$ cat src/rtl/switch_debounce_display_if.sv
// Board-side switch/LED/7-segment bundle between the pins and the debounce/display block.
interface switch_debounce_display_if #(
    parameter int unsigned CHANNELS = 6
);
    logic [CHANNELS-1:0]   SW;
    logic                  MODE;
    logic                  CLEAR;
    logic [CHANNELS-1:0]   LEDR;
    logic [8*CHANNELS-1:0] HEX;
    logic [CHANNELS-1:0]   EDGE;

    modport master (output SW, MODE, CLEAR, input LEDR, HEX, EDGE);
    modport slave  (input SW, MODE, CLEAR, output LEDR, HEX, EDGE);
endinterface

$ cat src/rtl/switch_debounce_display.sv
// Per-channel switch synchroniser + debouncer with LED, rising-edge pulse,
// 4-bit edge counter and a registered 7-segment digit (state or count).
module switch_debounce_display #(
    parameter int unsigned CHANNELS        = 6,
    parameter int unsigned DEBOUNCE_CYCLES = 500000
) (
    input  logic                    CLOCK_50,
    input  logic                    RESET,
    switch_debounce_display_if.slave bus
);
    localparam int unsigned CW          = $clog2(DEBOUNCE_CYCLES + 1);
    localparam logic [CW-1:0] LAST      = CW'(DEBOUNCE_CYCLES - 1);
    localparam logic [7:0]    SEG_ZERO  = 8'hC0;

    logic [CHANNELS-1:0]   s1;
    logic [CHANNELS-1:0]   s2;
    logic [CHANNELS-1:0]   stable;
    logic [CW-1:0]         cnt   [CHANNELS];
    logic [3:0]            count [CHANNELS];
    logic [CHANNELS-1:0]   edge_q;
    logic [8*CHANNELS-1:0] hex_q;

    logic [CHANNELS-1:0]   settle_c;
    logic [CHANNELS-1:0]   rise_c;

    // Active-low segment pattern for one hex digit; bit 7 (decimal point) stays off.
    function automatic logic [7:0] seg7(input logic [3:0] v);
        seg7 = 8'hFF;
        case (v)
            4'h0: seg7 = 8'hC0;
            4'h1: seg7 = 8'hF9;
            4'h2: seg7 = 8'hA4;
            4'h3: seg7 = 8'hB0;
            4'h4: seg7 = 8'h99;
            4'h5: seg7 = 8'h92;
            4'h6: seg7 = 8'h82;
            4'h7: seg7 = 8'hF8;
            4'h8: seg7 = 8'h80;
            4'h9: seg7 = 8'h90;
            4'hA: seg7 = 8'h88;
            4'hB: seg7 = 8'h83;
            4'hC: seg7 = 8'hC6;
            4'hD: seg7 = 8'hA1;
            4'hE: seg7 = 8'h86;
            4'hF: seg7 = 8'h8E;
        endcase
    endfunction

    // A channel settles when its synchronised input has disagreed for the full window.
    always_comb begin
        settle_c = '0;
        rise_c   = '0;
        for (int i = 0; i < CHANNELS; i++) begin
            settle_c[i] = (s2[i] != stable[i]) && (cnt[i] == LAST);
            rise_c[i]   = settle_c[i] && s2[i];
        end
    end

    always_ff @(posedge CLOCK_50 or posedge RESET) begin
        if (RESET) begin
            s1     <= '0;
            s2     <= '0;
            stable <= '0;
            edge_q <= '0;
            hex_q  <= {CHANNELS{SEG_ZERO}};
            for (int i = 0; i < CHANNELS; i++) begin
                cnt[i]   <= '0;
                count[i] <= '0;
            end
        end else begin
            s1     <= bus.SW;
            s2     <= s1;
            edge_q <= rise_c;
            for (int i = 0; i < CHANNELS; i++) begin
                if (s2[i] == stable[i]) begin
                    cnt[i] <= '0;
                end else if (settle_c[i]) begin
                    stable[i] <= s2[i];
                    cnt[i]    <= '0;
                end else begin
                    cnt[i] <= cnt[i] + CW'(1);
                end

                // Clear wins over a coincident rising edge; the pulse still goes out.
                if (bus.CLEAR) begin
                    count[i] <= '0;
                end else if (rise_c[i]) begin
                    count[i] <= count[i] + 4'(1);
                end

                hex_q[8*i +: 8] <= seg7(bus.MODE ? count[i] : {3'b000, stable[i]});
            end
        end
    end

    assign bus.LEDR = stable;
    assign bus.EDGE = edge_q;
    assign bus.HEX  = hex_q;

endmodule

$ cat src/flat_wrapper.sv
// flat-port wrapper written by rule: the top's interface ports become plain ports
module switch_debounce_display_flat 
#(
    parameter int unsigned CHANNELS        = 6,
    parameter int unsigned DEBOUNCE_CYCLES = 500000
)
  (CLOCK_50, RESET, bus_SW, bus_MODE, bus_CLEAR, bus_LEDR, bus_HEX, bus_EDGE);
  switch_debounce_display_if #(.CHANNELS(CHANNELS)) bus_i ();
  input  logic CLOCK_50;
  input  logic RESET;
  input wire logic [$bits(bus_i.SW)-1:0] bus_SW;
  input wire logic [$bits(bus_i.MODE)-1:0] bus_MODE;
  input wire logic [$bits(bus_i.CLEAR)-1:0] bus_CLEAR;
  output wire logic [$bits(bus_i.LEDR)-1:0] bus_LEDR;
  output wire logic [$bits(bus_i.HEX)-1:0] bus_HEX;
  output wire logic [$bits(bus_i.EDGE)-1:0] bus_EDGE;
  assign bus_i.SW = bus_SW;
  assign bus_i.MODE = bus_MODE;
  assign bus_i.CLEAR = bus_CLEAR;
  assign bus_LEDR = bus_i.LEDR;
  assign bus_HEX = bus_i.HEX;
  assign bus_EDGE = bus_i.EDGE;
  switch_debounce_display #(.CHANNELS(CHANNELS), .DEBOUNCE_CYCLES(DEBOUNCE_CYCLES)) u_core (.CLOCK_50(CLOCK_50), .RESET(RESET), .bus(bus_i));
endmodule
$ cat config.mk
export PLATFORM = asap7
export DESIGN_NAME = switch_debounce_display_flat
export DESIGN_NICKNAME = d
export VERILOG_FILES = /design/src/rtl/switch_debounce_display_if.sv /design/src/rtl/switch_debounce_display.sv /design/src/flat_wrapper.sv
export SDC_FILE = /design/constraint.sdc
export NUM_CORES = 1
export LEC_CHECK = 0
export BUFFER_PORTS_ARGS = -buffer_cell BUFx2_ASAP7_75t_R
export CORE_MARGIN = 1
export CORE_UTILIZATION = 37
export CORNER = BC
export DETAILED_ROUTE_END_ITERATION = 6
export GPL_ROUTABILITY_DRIVEN = 0
export GPL_TIMING_DRIVEN = 0
export PLACE_DENSITY_LB_ADDON = 0.2
export SYNTH_ARGS = -nofsm -noshare
export SYNTH_HDL_FRONTEND = slang
export SYNTH_SLANG_ARGS = --single-unit
$ cat constraint.sdc
# times in ps, capacitances in fF
create_clock -name CLOCK_50 -period 1475 [get_ports CLOCK_50]
set_input_delay 73.75 -clock CLOCK_50 [delete_from_list [all_inputs] [get_ports CLOCK_50]]
set_output_delay 73.75 -clock CLOCK_50 [all_outputs]
set_load 1 [all_outputs]
# After elaboration in Yosys (flattened, before gate mapping)
# Memory sizes are Yosys's and may differ from the RTL's. A register that Yosys moved wholly into a read port is not among the register bits.
# Cells that the tools add are included.
# word_totals
ff_bits	210
rom_bits	672
in_bits	10
elab_cells	118
n_memories	6
# mem_list
name	words	word_bits	read_ports	rd_ports_with_merged_regs	write_ports	line	rtl
(no name shown)	16	7	1	1	0	switch_debounce_display.sv:29	case (v)
(no name shown)	16	7	1	1	0	switch_debounce_display.sv:29	
(no name shown)	16	7	1	1	0	switch_debounce_display.sv:29	
(no name shown)	16	7	1	1	0	switch_debounce_display.sv:29	
(no name shown)	16	7	1	1	0	switch_debounce_display.sv:29	
(no name shown)	16	7	1	1	0	switch_debounce_display.sv:29	
# classes
addsub	12
n_eq_ne	18
muxes	30
n_bitwise	6
n_reduce_logical	24
# op_table
operator	n
2-to-1 mux 19 bit	12
adder 19 x 1 -> 19 bit (second input constant)	6
equality test 19 bit (second input constant)	6
2-to-1 mux 4 bit	18
adder 4 x 1 -> 4 bit (second input constant)	6
logical AND 1 bit	12
AND reduction 2 bit	6
nonzero test 2 bit	6
equality test 1 bit	6
inequality test 1 bit	6
inverter 1 bit	6

# Logic depth before layout (Yosys ltp)
# Gate-level depths: netlist of the first run.
# depth
depth_word	5
depth_mapped	7

# Worst setup path after synthesis of the first run
# OpenSTA, ideal clock, no wires.
# synth_timing
path_type	register to register
from	reg u_core.cnt[76] (netlist bit)
to	reg u_core.count[18] (netlist bit)
setup_ps	14.8
arrival_time_ps	218.3
path_slack_ps	1241.9
path_stages_with_launch	7
period_less_slack_ps	233.1
path_cell_list	DFFASRHQNx1 OR5x1 BUFx2 OR5x1 OR5x1 OAI21x1 OA211x2
# synth_via
elab_chain_len	4
# synth_lines
item	line	rtl
start, declared	switch_debounce_display.sv:18	logic [CW-1:0] cnt [CHANNELS];
start signal, assigned by index	switch_debounce_display.sv:81	cnt[i] <= cnt[i] + CW'(1);
equality test 19 bit	switch_debounce_display.sv:54	settle_c[i] = (s2[i] != stable[i]) && (cnt[i] == LAST);
logical AND 1 bit	switch_debounce_display.sv:54	
logical AND 1 bit	switch_debounce_display.sv:55	rise_c[i] = settle_c[i] && s2[i];
nonzero test 2 bit (no source line)	--	
end signal, assigned by index	switch_debounce_display.sv:88	count[i] <= count[i] + 4'(1);
end, declared	switch_debounce_display.sv:19	logic [3:0] count [CHANNELS];
# Every way passes these cells.
# A chain may end at the register's enable or synchronous reset.

# Worst setup path in the final report of the first run
# layout_timing
from	reg u_core.cnt[0] (netlist bit)
to	reg u_core.cnt[15] (netlist bit)
# layout_via
elab_chain_len	4
word_cells_on_any_way	5
classes_between	add/sub: 1; eq/ne: 1; mux: 2; reduce/logical: 1
# layout_lines
item	line	rtl
parallel branches: the longest is 2 deep, another holds adder 19 x 1 -> 19 bit	--	
2-to-1 mux 19 bit (*)	switch_debounce_display.sv:77	end else if (settle_c[i]) begin
2-to-1 mux 19 bit (*)	switch_debounce_display.sv:75	if (s2[i] == stable[i]) begin
# Mark *: on every way between the ends.

==> results of run 1 <==
==> worst max-delay path: stages (launching register included) <==
cell and delay [ps]:
DFFASRHQNx1 57, OR5x1 34, BUFx3 21, OR5x1 50, OR4x1 39, OAI21x1 12, AND3x1 19
==> state kept, by name (all words and copies together), names as in the netlist <==
| signal | cells |
|---|---|
| u_core.cnt | 114 |
| u_core.count | 24 |
| u_core.s2 | 6 |
| u_core.bus.EDGE | 6 |
| u_core.bus.HEX | 42 |
| u_core.s1 | 6 |
| u_core.bus.LEDR | 6 |
==> metrics by stage <==
stage / util, % / setup WS (ps) / power [W]
2_1_floorplan: - / 867 / 0.000154
3_3_place_gp: 41.9 / 693 / 0.000160
3_5_place_dp: 42.2 / 1231 / 0.000161
4_1_cts: 44.1 / 1222 / 0.000366
5_1_grt: 44.1 / 1213 / 0.000375
6_report: 44.1 / 1226 / 0.000362
==> worst paths after layout <==
path	start	endpoint	slack, ps	cells after the start
setup / recovery	u_core.cnt[0]	u_core.cnt[15]	1226	6
hold / removal	bus_SW[0]	u_core.s1[0]	10	2
setup reg to reg	u_core.cnt[0]	u_core.cnt[15]	1226	6
hold reg to reg	u_core.s1[3]	u_core.s2[3]	31	1
max in group asynchronous	RESET	u_core.bus.HEX[6]	1322	5
min in group asynchronous	RESET	u_core.bus.HEX[13]	11	2
==> kinds of logic (layout without fill, tap and decap cells) <==
group | Yosys count | after routing | synth area share [%]
AO/OA/AOI/OAI | 141 | 141 | 10.5
XOR/XNOR | 39 | 39 | 4.04
adder cells (fa/ha/maj) | 6 | 6 | 0.507
buffers and inverters | 179 | 298 | 6.05
flip-flops | 204 | 204 | 49.8
other | 1 | 210 | 0.0282
AND/OR/NAND/NOR | 495 | 495 | 29.1
==> placed cells by master (no fill, tap or decap), drive strengths merged, types with 23 or more instances in the layout <==
cell type,count
TIEHI,210
DFFASRHQN,204
BUF,163
INV,135
AND3,106
NAND2,97
OR3,82
AND2,56
OR4,44
OR2,44
OAI21,41
OA21,33
NOR2,28
OR5,24
OA211,24
XOR2,23
==> where the power goes <==
| part | internal [W] | total [W] | switching (W) |
|---|---|---|---|
| clock network | 0.000126 | 0.000204 | 0.0000779 |
| logic | 0.00000994 | 0.0000274 | 0.0000174 |
| registers | 0.000128 | 0.000131 | 0.00000304 |
==> final cells by class <==
class | instances | area, µm² | share of cell area, %
Tie cell | 210 | 9.19 | 5.03
Multi-Input combinational cell | 681 | 68.6 | 37.6
Clock buffer | 42 | 7.12 | 3.89
Sequential cell | 204 | 77.3 | 42.3
Inverter | 131 | 5.76 | 3.15
Timing Repair Buffer | 73 | 6.31 | 3.46
Buffer | 48 | 3.67 | 2.01
Clock inverter | 4 | 0.321 | 0.176
Tap cell | 150 | 4.37 | 2.39
==> routing by layer <==
layer	vias up	part of all wire, %	global-route usage, %
M7	-	0	0
M6	0	0	0
M5	0	2.7	1.63
M4	70	6.0	1.52
M3	360	49	13.3
M2	5767	42	16.0
M1	4003	-	-
==> cells in the mapped netlist <==
cell	number	area [µm²]
AND4x1	7	0.714
NAND2x1	97	8.49
MAJx2	6	0.787
OA211x2	24	2.80
NOR3x1	4	0.642
OR2x4	1	0.117
XOR2x2	23	3.69
AO221x1	3	0.437
BUFx2	44	3.21
BUFx3	2	0.175
NOR2x1	28	2.45
OAI22x1	6	0.875
XNOR2x2	14	2.25
OR3x1	81	7.09
AO21x1	16	1.40
XNOR2x1	2	0.350
OR3x4	1	0.131
AND5x1	3	0.350
OA21x2	33	3.37
INVx1	131	5.73
AND2x2	56	4.90
OAI21x1	41	4.78
DFFASRHQNx1	204	77.3
AOI21x1	11	1.28
BUFx6f	2	0.292
AND3x1	105	9.19
OR4x1	44	4.49
AOI22x1	3	0.437
OR2x2	43	3.76
OR5x1	24	2.80
AO31x2	4	0.933
AND3x2	1	0.102
TIEHIx1	1	0.0437
==> impl_metrics.env, run 1 <==
export IMPL_grt_usage_pct=6.62
export IMPL_io_pins=70
export IMPL_grt_max_degree=59
export IMPL_core_um2=414
export IMPL_crit_required_ps=1534
export IMPL_critPathCaptureType="flip-flop"
export IMPL_ir_drop_mv=0.771
export IMPL_synth_seq_cells=204
export IMPL_vias_per_cell=6.61
export IMPL_setup_tns_final_ps=0
export IMPL_ant_nets=0
export IMPL_critical_path_class="reg -> reg"
export IMPL_fin_hold_ws_ps=10.0
export IMPL_clkSlewWorstSetupHoldPaths_ps=12
export IMPL_clk_latency_ps=74
export IMPL_cts_hold_buffers=6
export IMPL_first_iter_violations=258
export IMPL_dpl_hpwl_mm=1.99
export IMPL_ys_types=33
export IMPL_drive_gt1_share_pct=26.8
export IMPL_portBuffers=63
export IMPL_die_y_um=22.5
export IMPL_rsz0062_at_grt="no"
export IMPL_drc=0
export IMPL_cap_viol_max_count=0
export IMPL_start_util_pct=37.5
export IMPL_die_x_um=22.5
export IMPL_fin_crit_ps=249
export IMPL_area_growth_pct=17.6
export IMPL_cts_resized=0
export IMPL_nFillCells=2149
export IMPL_wl_m3_mm=1.37
export IMPL_cts_buffers=26
export IMPL_wl_m4_um=168
export IMPL_htree_levels=1
export IMPL_fin_skew_ps=5.54
export IMPL_via_count=10200
export IMPL_antenna_cells=0
export IMPL_fmax_ghz=4.02
export IMPL_cts_setup_buffers=0
export IMPL_syn_area_per_cell_um2=0.146
export IMPL_cp_start_kind="flip-flop"
export IMPL_cts_tree="done"
export IMPL_grt_pass1_vias=9506
export IMPL_wl_m2_mm=1.18
export IMPL_root_buffer="BUFx4"
export IMPL_drt_wirelength_per_cell_um=1.81
export IMPL_crit_fanout=9
export IMPL_die_area_um2=506
export IMPL_final_cells=1543
export IMPL_min_path_type="in -> reg"
export IMPL_status="completed"
export IMPL_syn_inst=1065
export IMPL_post_place_cells=1491
export IMPL_dr_pass1_iters=4
export IMPL_cts_sinks=204
export IMPL_tightest_slew_ps=103
export IMPL_clockBufferDepth=3
export IMPL_rows=75
export IMPL_final_nets=1385
export IMPL_drv_slew=0
export IMPL_drt_total_wl_mm=2.79
export IMPL_place_area_um2=175
export IMPL_yosysSeqAreaShare_pct=49.8
export IMPL_power_leakage_nw=88.8
export IMPL_final_period_utilization_pct=16.9
export IMPL_relSlewSlack_pct=67.7
export IMPL_setup_viol=0
export IMPL_grt_pass1_wl_mm=4.55
export IMPL_syn_cell_area_um2=155
export IMPL_hold_viol=0
export IMPL_cp_arrival_ps=308
export IMPL_ys_warn_count=1
export IMPL_overflow=0
export IMPL_powerDensity_nw_per_um2=1980
export IMPL_fin_area_um2=183
Power figures use the tool's default switching activity.
==> run 2, diff against run 1 <==
ABC_AREA = 1   (was unset)
clock period = 200 ps   (was 1475 ps; I/O delays follow)
==> run 2 against run 1 <==
Compared with the run above: critical path depth increased by 3; setup slack lost 1200 ps; first-iteration DRC count down 29%; sequential share of layout area shrank 7.3 points; clock skew up 0.91 ps; sequential power grew to 7.3 times the previous value; wire length grew 23%; combinational power increased to 9.9 times the previous value; sequential cell count stayed put; clock power grew to 6.3 times the previous value; non-clock buffer count increased by 73; hold slack got worse by 5.4 ps; largest cell class is now multi-input combinational cells.
==> impl_metrics.env, run 2 <==
export IMPL_clk_latency_ps=64
export IMPL_gr_usage_m2_pct=17.2
export IMPL_relSlewSlack_pct=55.6
export IMPL_grt_util_m3_pct=14.2
export IMPL_antenna_cells=0
export IMPL_wl_m3_mm=1.71
export IMPL_rr_worst_depth=9
export IMPL_power_leakage_nw=112
export IMPL_grt_max_degree=71
export IMPL_syn_area_per_cell_um2=0.131
export IMPL_synth_commonest_cells="245 x INVx1, 210 x NOR2x1, 204 x DFFASRHQNx1, 198 x NAND2x1, 89 x AND3x1"
export IMPL_netSwitchingPower_w=0.000747
export IMPL_portBuffers=62
export IMPL_cp_slowest_stage_delay_ps=51
export IMPL_cp_arrival_ps=243
export IMPL_grt_busiest_layer="M2"
export IMPL_fin_skew_ps=6.45
export IMPL_largest_reg_flops=114
export IMPL_yosysMostFrequentCell="INVx1"
export IMPL_cp_slowest_cell="DFFASRHQNx1"
export IMPL_critPathCaptureType="flip-flop"
export IMPL_yosysSeqAreaShare_pct=41.1
export IMPL_p_int_w=0.00177
export IMPL_powerDensity_nw_per_um2=11400
export IMPL_dpl_hpwl_mm=2.55
export IMPL_final_nets=1825
export IMPL_via_count=12500
export IMPL_top_register="u_core.cnt"
export IMPL_cts_tree="done"
export IMPL_die_x_um=24.6
export IMPL_die_y_um=24.6
export IMPL_root_buffer="BUFx8"
export IMPL_worstPathCellList="NOR2x2 > NAND2x2 > INVx4 > NAND2x2 > NOR2x2 > NAND2x2 > NOR2x1 > NOR2x1 > AND2x4"
export IMPL_syn_cell_area_um2=188
export IMPL_tightest_slew_ps=142
export IMPL_p_sw_share_pct=29.7
export IMPL_io_pins=70
export IMPL_final_period_utilization_pct=98.2
export IMPL_die_area_um2=603
export IMPL_vias_per_cell=6.27
export IMPL_wl_m2_mm=1.46
export IMPL_fmax_ghz=5.09
export IMPL_synth_seq_cells=204
export IMPL_synth_ff_type="DFFASRHQNx1"
export IMPL_final_common_cell="INVx1"
export IMPL_htree_levels=1
export IMPL_cts_buffers=14
export IMPL_ys_async_sr_fraction_pct=100
export IMPL_min_path_type="in -> reg"
export IMPL_critical_path_class="reg -> reg"
export IMPL_overflow=0
export IMPL_cap_viol_max_count=0
export IMPL_clockBufferDepth=3
export IMPL_syn_inst=1440
export IMPL_cts_sinks=204
export IMPL_start_util_pct=37.3
export IMPL_cp_start_kind="flip-flop"
export IMPL_crit_buf_inv=1
export IMPL_area_growth_pct=17.2
export IMPL_crit_required_ps=247
export IMPL_drt_wirelength_per_cell_um=1.73
export IMPL_drv_slew=0
export IMPL_grt_pass1_vias=11500
export IMPL_rsz0062_at_grt="yes"
export IMPL_setup_viol=0
export IMPL_setup_tns_final_ps=0
export IMPL_seqPwrFrac_pct=38.1
export IMPL_wl_m4_um=207
export IMPL_path_delay_family="simple AND/OR/NAND/NOR gates"
export IMPL_core_um2=505
export IMPL_grt_pass1_wl_mm=5.64
export IMPL_dr_pass1_iters=4
export IMPL_drt_total_wl_mm=3.44
export IMPL_drc=0
export IMPL_synth_area_top_cells="DFFASRHQNx1 41%, NOR2x1 9.8%, NAND2x1 9.2%, INVx1 5.7%, NAND3x1 4.3%"
export IMPL_ant_nets=0
export IMPL_pwr_share_comb_pct=10.8
export IMPL_holdPathStages=6
export IMPL_drive_gt1_share_pct=21.7
export IMPL_path_depth=9
export IMPL_grt_usage_pct=6.94
export IMPL_clockPowerShare_pct=51.1
export IMPL_crit_fanout=6
export IMPL_ys_types=38
export IMPL_mostFrequentLayoutCells="241 x INVx1, 210 x NOR2x1, 210 x TIEHIx1, 204 x DFFASRHQNx1, 194 x NAND2x1"
export IMPL_status="completed"
export IMPL_rows=83
export IMPL_critical_path_most_common_cell="NAND2x2"
export IMPL_ys_warn_count=1
export IMPL_clkSlewWorstSetupHoldPaths_ps=13
export IMPL_synth_top_area_cell="DFFASRHQNx1"
export IMPL_synth_top_cell_area_share_pct=41.1
export IMPL_fin_hold_ws_ps=4.61
export IMPL_hold_viol=0
export IMPL_first_iter_violations=183
export IMPL_ir_drop_mv=7.31
export IMPL_gr_usage_m4_pct=1.40
export IMPL_fin_crit_ps=196
## run 2: worst reg2reg max path: stages (launching register included)
cell         delay, ps
DFFASRHQNx1         51
NOR2x2              15
NAND2x2             21
INVx4               12
NAND2x2             13
NOR2x2              12
NAND2x2             18
NOR2x1              16
NOR2x1              10
AND2x4              14
## run 2: cells by family (layout without fill, tap and decap cells)
| logic type | after synthesis | after routing | share of synthesized area [%] |
|---|---|---|---|
| xor+xnor | 22 | 22 | 1.87 |
| other cells | 1 | 210 | 0.0232 |
| simple gates | 690 | 690 | 36.4 |
| flops | 204 | 204 | 41.1 |
| buf+inv | 305 | 477 | 8.13 |
| compound gates | 218 | 218 | 12.5 |
## run 2: metal layers
layer,up-vias,part of all wire (%)
M1,5002,-
M2,6990,42
M3,405,50
M4,60,6.0
M5,0,1.9
M6,0,0
M7,-,0
## run 2: worst paths after layout
check / from / endpoint / slack [ps]
setup / recovery: u_core.cnt[95] / u_core.cnt[111] / 4
hold / removal: bus_CLEAR / u_core.count[7] / 5
setup reg to reg: u_core.cnt[95] / u_core.cnt[111] / 4
hold reg to reg: u_core.s1[0] / u_core.s2[0] / 26
max in group asynchronous: RESET / u_core.bus.HEX[6] / 66
min in group asynchronous: RESET / u_core.cnt[84] / 6
## run 2: power by group through the flow
stage / clock [W] / sequential, W / combinational [W]
floorplan: 0 / 0.000981 / 0.000190
global placement: 0 / 0.000985 / 0.000229
detailed placement: 0 / 0.000983 / 0.000238
CTS: 0.00131 / 0.000958 / 0.000266
global route: 0.00136 / 0.000957 / 0.000291
finish: 0.00128 / 0.000957 / 0.000272
## run 2: per-stage QoR
stage          power (W)  cell area (µm²)  instances  util, %  worst slack, ps
2_1_floorplan    0.00117              197       1649        -             7.20
4_1_cts          0.00254              217       1953     43.0            -1.39
6_report         0.00251              221       1987     43.7             3.68
3_5_place_dp     0.00122              208       1880     41.2            -7.25
5_1_grt          0.00261              221       1987     43.7            -2.60
3_3_place_gp     0.00121              207       1877     41.0             -101
## run 2: area by class of cell
| type | count | area [µm²] |
|---|---|---|
| Tie cell | 210 | 9.19 |
| Inverter | 261 | 11.9 |
| Sequential cell | 204 | 77.3 |
| Clock buffer | 21 | 5.32 |
| Multi-Input combinational cell | 930 | 96.0 |
| Clock inverter | 1 | 0.0729 |
| Timing Repair Buffer | 150 | 12.4 |
| Buffer | 44 | 3.53 |
| Tap cell | 166 | 4.84 |
| Fill cell | 2637 | 284 |
## run 2: what timing repair did
action                     in CTS  in global routing
setup buffers                  10                 34
hold buffers                   41                  0
pin swaps                       5                 16
hold endpoints to repair       95                  0
setup endpoints to repair      22                 26
gates resized for setup         1                 10
==> run 3, diff against run 2 <==
clock period = 210 ps   (was 200 ps; I/O delays follow)
==> run 3 against run 2 <==
Compared with the run above: power decreased by 5.2%; die area unchanged; cell count decreased by 1.7%; combinational power decreased by 8.8%; sequential cell count unchanged; hold slack improved by 0.95 ps; sequential power decreased by 4.5%; setup slack improved by 0.85 ps; clock skew decreased by 0.42 ps; first-iteration DRC count increased by 19%; fmax decreased by 4.5%; critical path type unchanged; critical path depth decreased by 2.
==> impl_metrics.env, run 3 (same netlist as run 2, synthesis figures left out) <==
export IMPL_worstPathCellList="NOR2x2 > NAND2x2 > NOR2x2 > NAND2x2 > INVx1 > AO21x1 > AOI21x1"
export IMPL_crit_required_ps=256
export IMPL_drt_wirelength_per_cell_um=1.75
export IMPL_p_int_w=0.00168
export IMPL_largest_reg_flops=114
export IMPL_startpoint="u_core.cnt[38]"
export IMPL_drv_slew=0
export IMPL_fin_crit_ps=205
export IMPL_relSlewSlack_pct=57.1
export IMPL_fmax_ghz=4.87
export IMPL_ant_nets=0
export IMPL_final_period_utilization_pct=97.8
export IMPL_tightest_slew_ps=137
export IMPL_r2r_slack_ps=5
export IMPL_hold_viol=0
export IMPL_clockPowerShare_pct=51.2
export IMPL_ir_drop_mv=6.95
export IMPL_cp_start_kind="flip-flop"
export IMPL_cp_slowest_cell="DFFASRHQNx1"
export IMPL_critPathCaptureType="flip-flop"
export IMPL_grt_pass1_vias=11400
export IMPL_endpoint="u_core.cnt[50]"
export IMPL_root_buffer="BUFx8"
export IMPL_p_total_w=0.00238
export IMPL_wl_m3_mm=1.69
export IMPL_r2r_end="u_core.cnt[50]"
export IMPL_grt_usage_pct=6.91
export IMPL_core_um2=505
export IMPL_regArea_um2=77.3
export IMPL_fin_area_um2=217
export IMPL_die_area_um2=603
export IMPL_powerDensity_nw_per_um2=11000
export IMPL_pwr_share_comb_pct=10.4
export IMPL_rows=83
export IMPL_status="completed"
export IMPL_drt_total_wl_mm=3.41
export IMPL_critical_path_class="reg -> reg"
export IMPL_wl_m4_um=205
export IMPL_cap_viol_max_count=0
export IMPL_first_iter_violations=217
export IMPL_setup_tns_final_ps=0
export IMPL_clk_latency_ps=64
export IMPL_cts_buffers=14
export IMPL_grt_pass1_wl_mm=5.62
export IMPL_p_sw_share_pct=29.7
export IMPL_clockBufferDepth=3
export IMPL_nFillCells=2641
export IMPL_grt_max_degree=71
export IMPL_multiInputGateArea_um2=95.7
export IMPL_drive_gt1_share_pct=19.9
export IMPL_fin_skew_ps=6.03
export IMPL_area_growth_pct=15.4
export IMPL_antenna_cells=0
export IMPL_top_register="u_core.cnt"
export IMPL_cts_tree="done"
export IMPL_dr_pass1_iters=4
export IMPL_cts_sinks=204
export IMPL_drc=0
export IMPL_io_pins=70
export IMPL_final_nets=1791
export IMPL_top_layer="M5"
export IMPL_cp_arrival_ps=251
export IMPL_setup_viol=0
export IMPL_final_common_cell="INVx1"
export IMPL_clkSlewWorstSetupHoldPaths_ps=13
export IMPL_netSwitchingPower_w=0.000707
export IMPL_crit_fanout=8
export IMPL_dpl_hpwl_mm=2.55
export IMPL_holdPathStages=6
export IMPL_htree_levels=1
export IMPL_place_area_um2=208
export IMPL_start_util_pct=37.3
export IMPL_die_y_um=24.6
export IMPL_wl_m2_mm=1.45
export IMPL_rsz0062_at_grt="yes"
export IMPL_cp_slowest_stage_delay_ps=57
export IMPL_die_x_um=24.6
export IMPL_via_count=12200
export IMPL_post_route_util_pct=43.0
export IMPL_power_leakage_nw=106
export IMPL_preCtsSetupSlack_ps=2.75
export IMPL_rr_worst_depth=7
export IMPL_seqPwrFrac_pct=38.4
export IMPL_min_path_type="in -> reg"
export IMPL_setup_slack_ps=4.53
export IMPL_mostFrequentLayoutCells="244 x INVx1, 210 x NOR2x1, 210 x TIEHIx1, 204 x DFFASRHQNx1, 197 x NAND2x1"
export IMPL_portBuffers=62
export IMPL_overflow=0
export IMPL_vias_per_cell=6.27
export IMPL_reg2reg_from="u_core.cnt[38]"
-- run 3: cell types whose count changed in the layout (fill, tap and decap cells not counted) --
cell | previous run | this run
BUFx3 | 48 | 16
BUFx6f | 4 | 2
NOR3x1 | 14 | 15
INVx2 | 12 | 11
NAND2x2 | 22 | 19
NAND2x1 | 194 | 197
NOR3x2 | 3 | 2
INVx3 | 6 | 4
INVx1 | 241 | 244
-- run 3: critical path: cells and delay by family (launching register included) --
kind	cells	cell delay, ps
simple gates	4	82
compound gates	2	30
buf+inv	1	17
flops	1	57
-- run 3: worst min path at each step --
stage	startpoint	to
finish	bus_SW[5]	u_core.s1[5]
global placement	bus_SW[1]	u_core.s1[1]
global route	bus_SW[2]	u_core.s1[2]
floorplan	bus_SW[0]	u_core.s1[0]
detailed placement	bus_SW[1]	u_core.s1[1]
CTS	bus_SW[2]	u_core.s1[2]
-- run 3: area by class of cell --
cell class / instances / share of cell area (%)
plain buffers: 44 / 1.62
clock buffers: 21 / 2.45
clock inverters: 1 / 0.0336
inverters: 261 / 5.44
multi-input cells: 930 / 44.1
flip-flops and latches: 204 / 35.6
well taps: 166 / 2.23
tie cells: 210 / 4.23
repair buffers: 116 / 4.30
-- run 3: routing by layer --
| layer | track usage [%] | up-vias |
|---|---|---|
| M3 | 14.0 | 402 |
| M1 | - | 4935 |
| M6 | 0 | 0 |
| M2 | 17.1 | 6844 |
| M4 | 1.40 | 61 |
| M7 | 0 | - |
| M5 | 1.09 | 0 |
-- run 3: what timing repair did --
item                                    4_1_cts  5_1_grt
endpoints found under the setup margin        0       12
setup buffers                                 0       10
endpoints found under the hold margin        95        0
hold buffers                                 41        0
gates resized for setup                       0        2
-- run 3: power groups by stage --
| stage | clock (W) | sequential [W] | combinational [W] |
|---|---|---|---|
| 3_5_place_dp | 0 | 0.000936 | 0.000227 |
| 4_1_cts | 0.00125 | 0.000916 | 0.000244 |
| 5_1_grt | 0.00130 | 0.000914 | 0.000266 |
| 2_1_floorplan | 0 | 0.000934 | 0.000181 |
| 3_3_place_gp | 0 | 0.000938 | 0.000218 |
| 6_report | 0.00122 | 0.000914 | 0.000248 |
-- run 3: metrics by stage --
step,cells,hold WS [ps]
2_1_floorplan,1649,0.528
3_3_place_gp,1877,11.6
3_5_place_dp,1880,11.6
4_1_cts,1943,0.854
5_1_grt,1953,1.56
6_report,1953,5.56
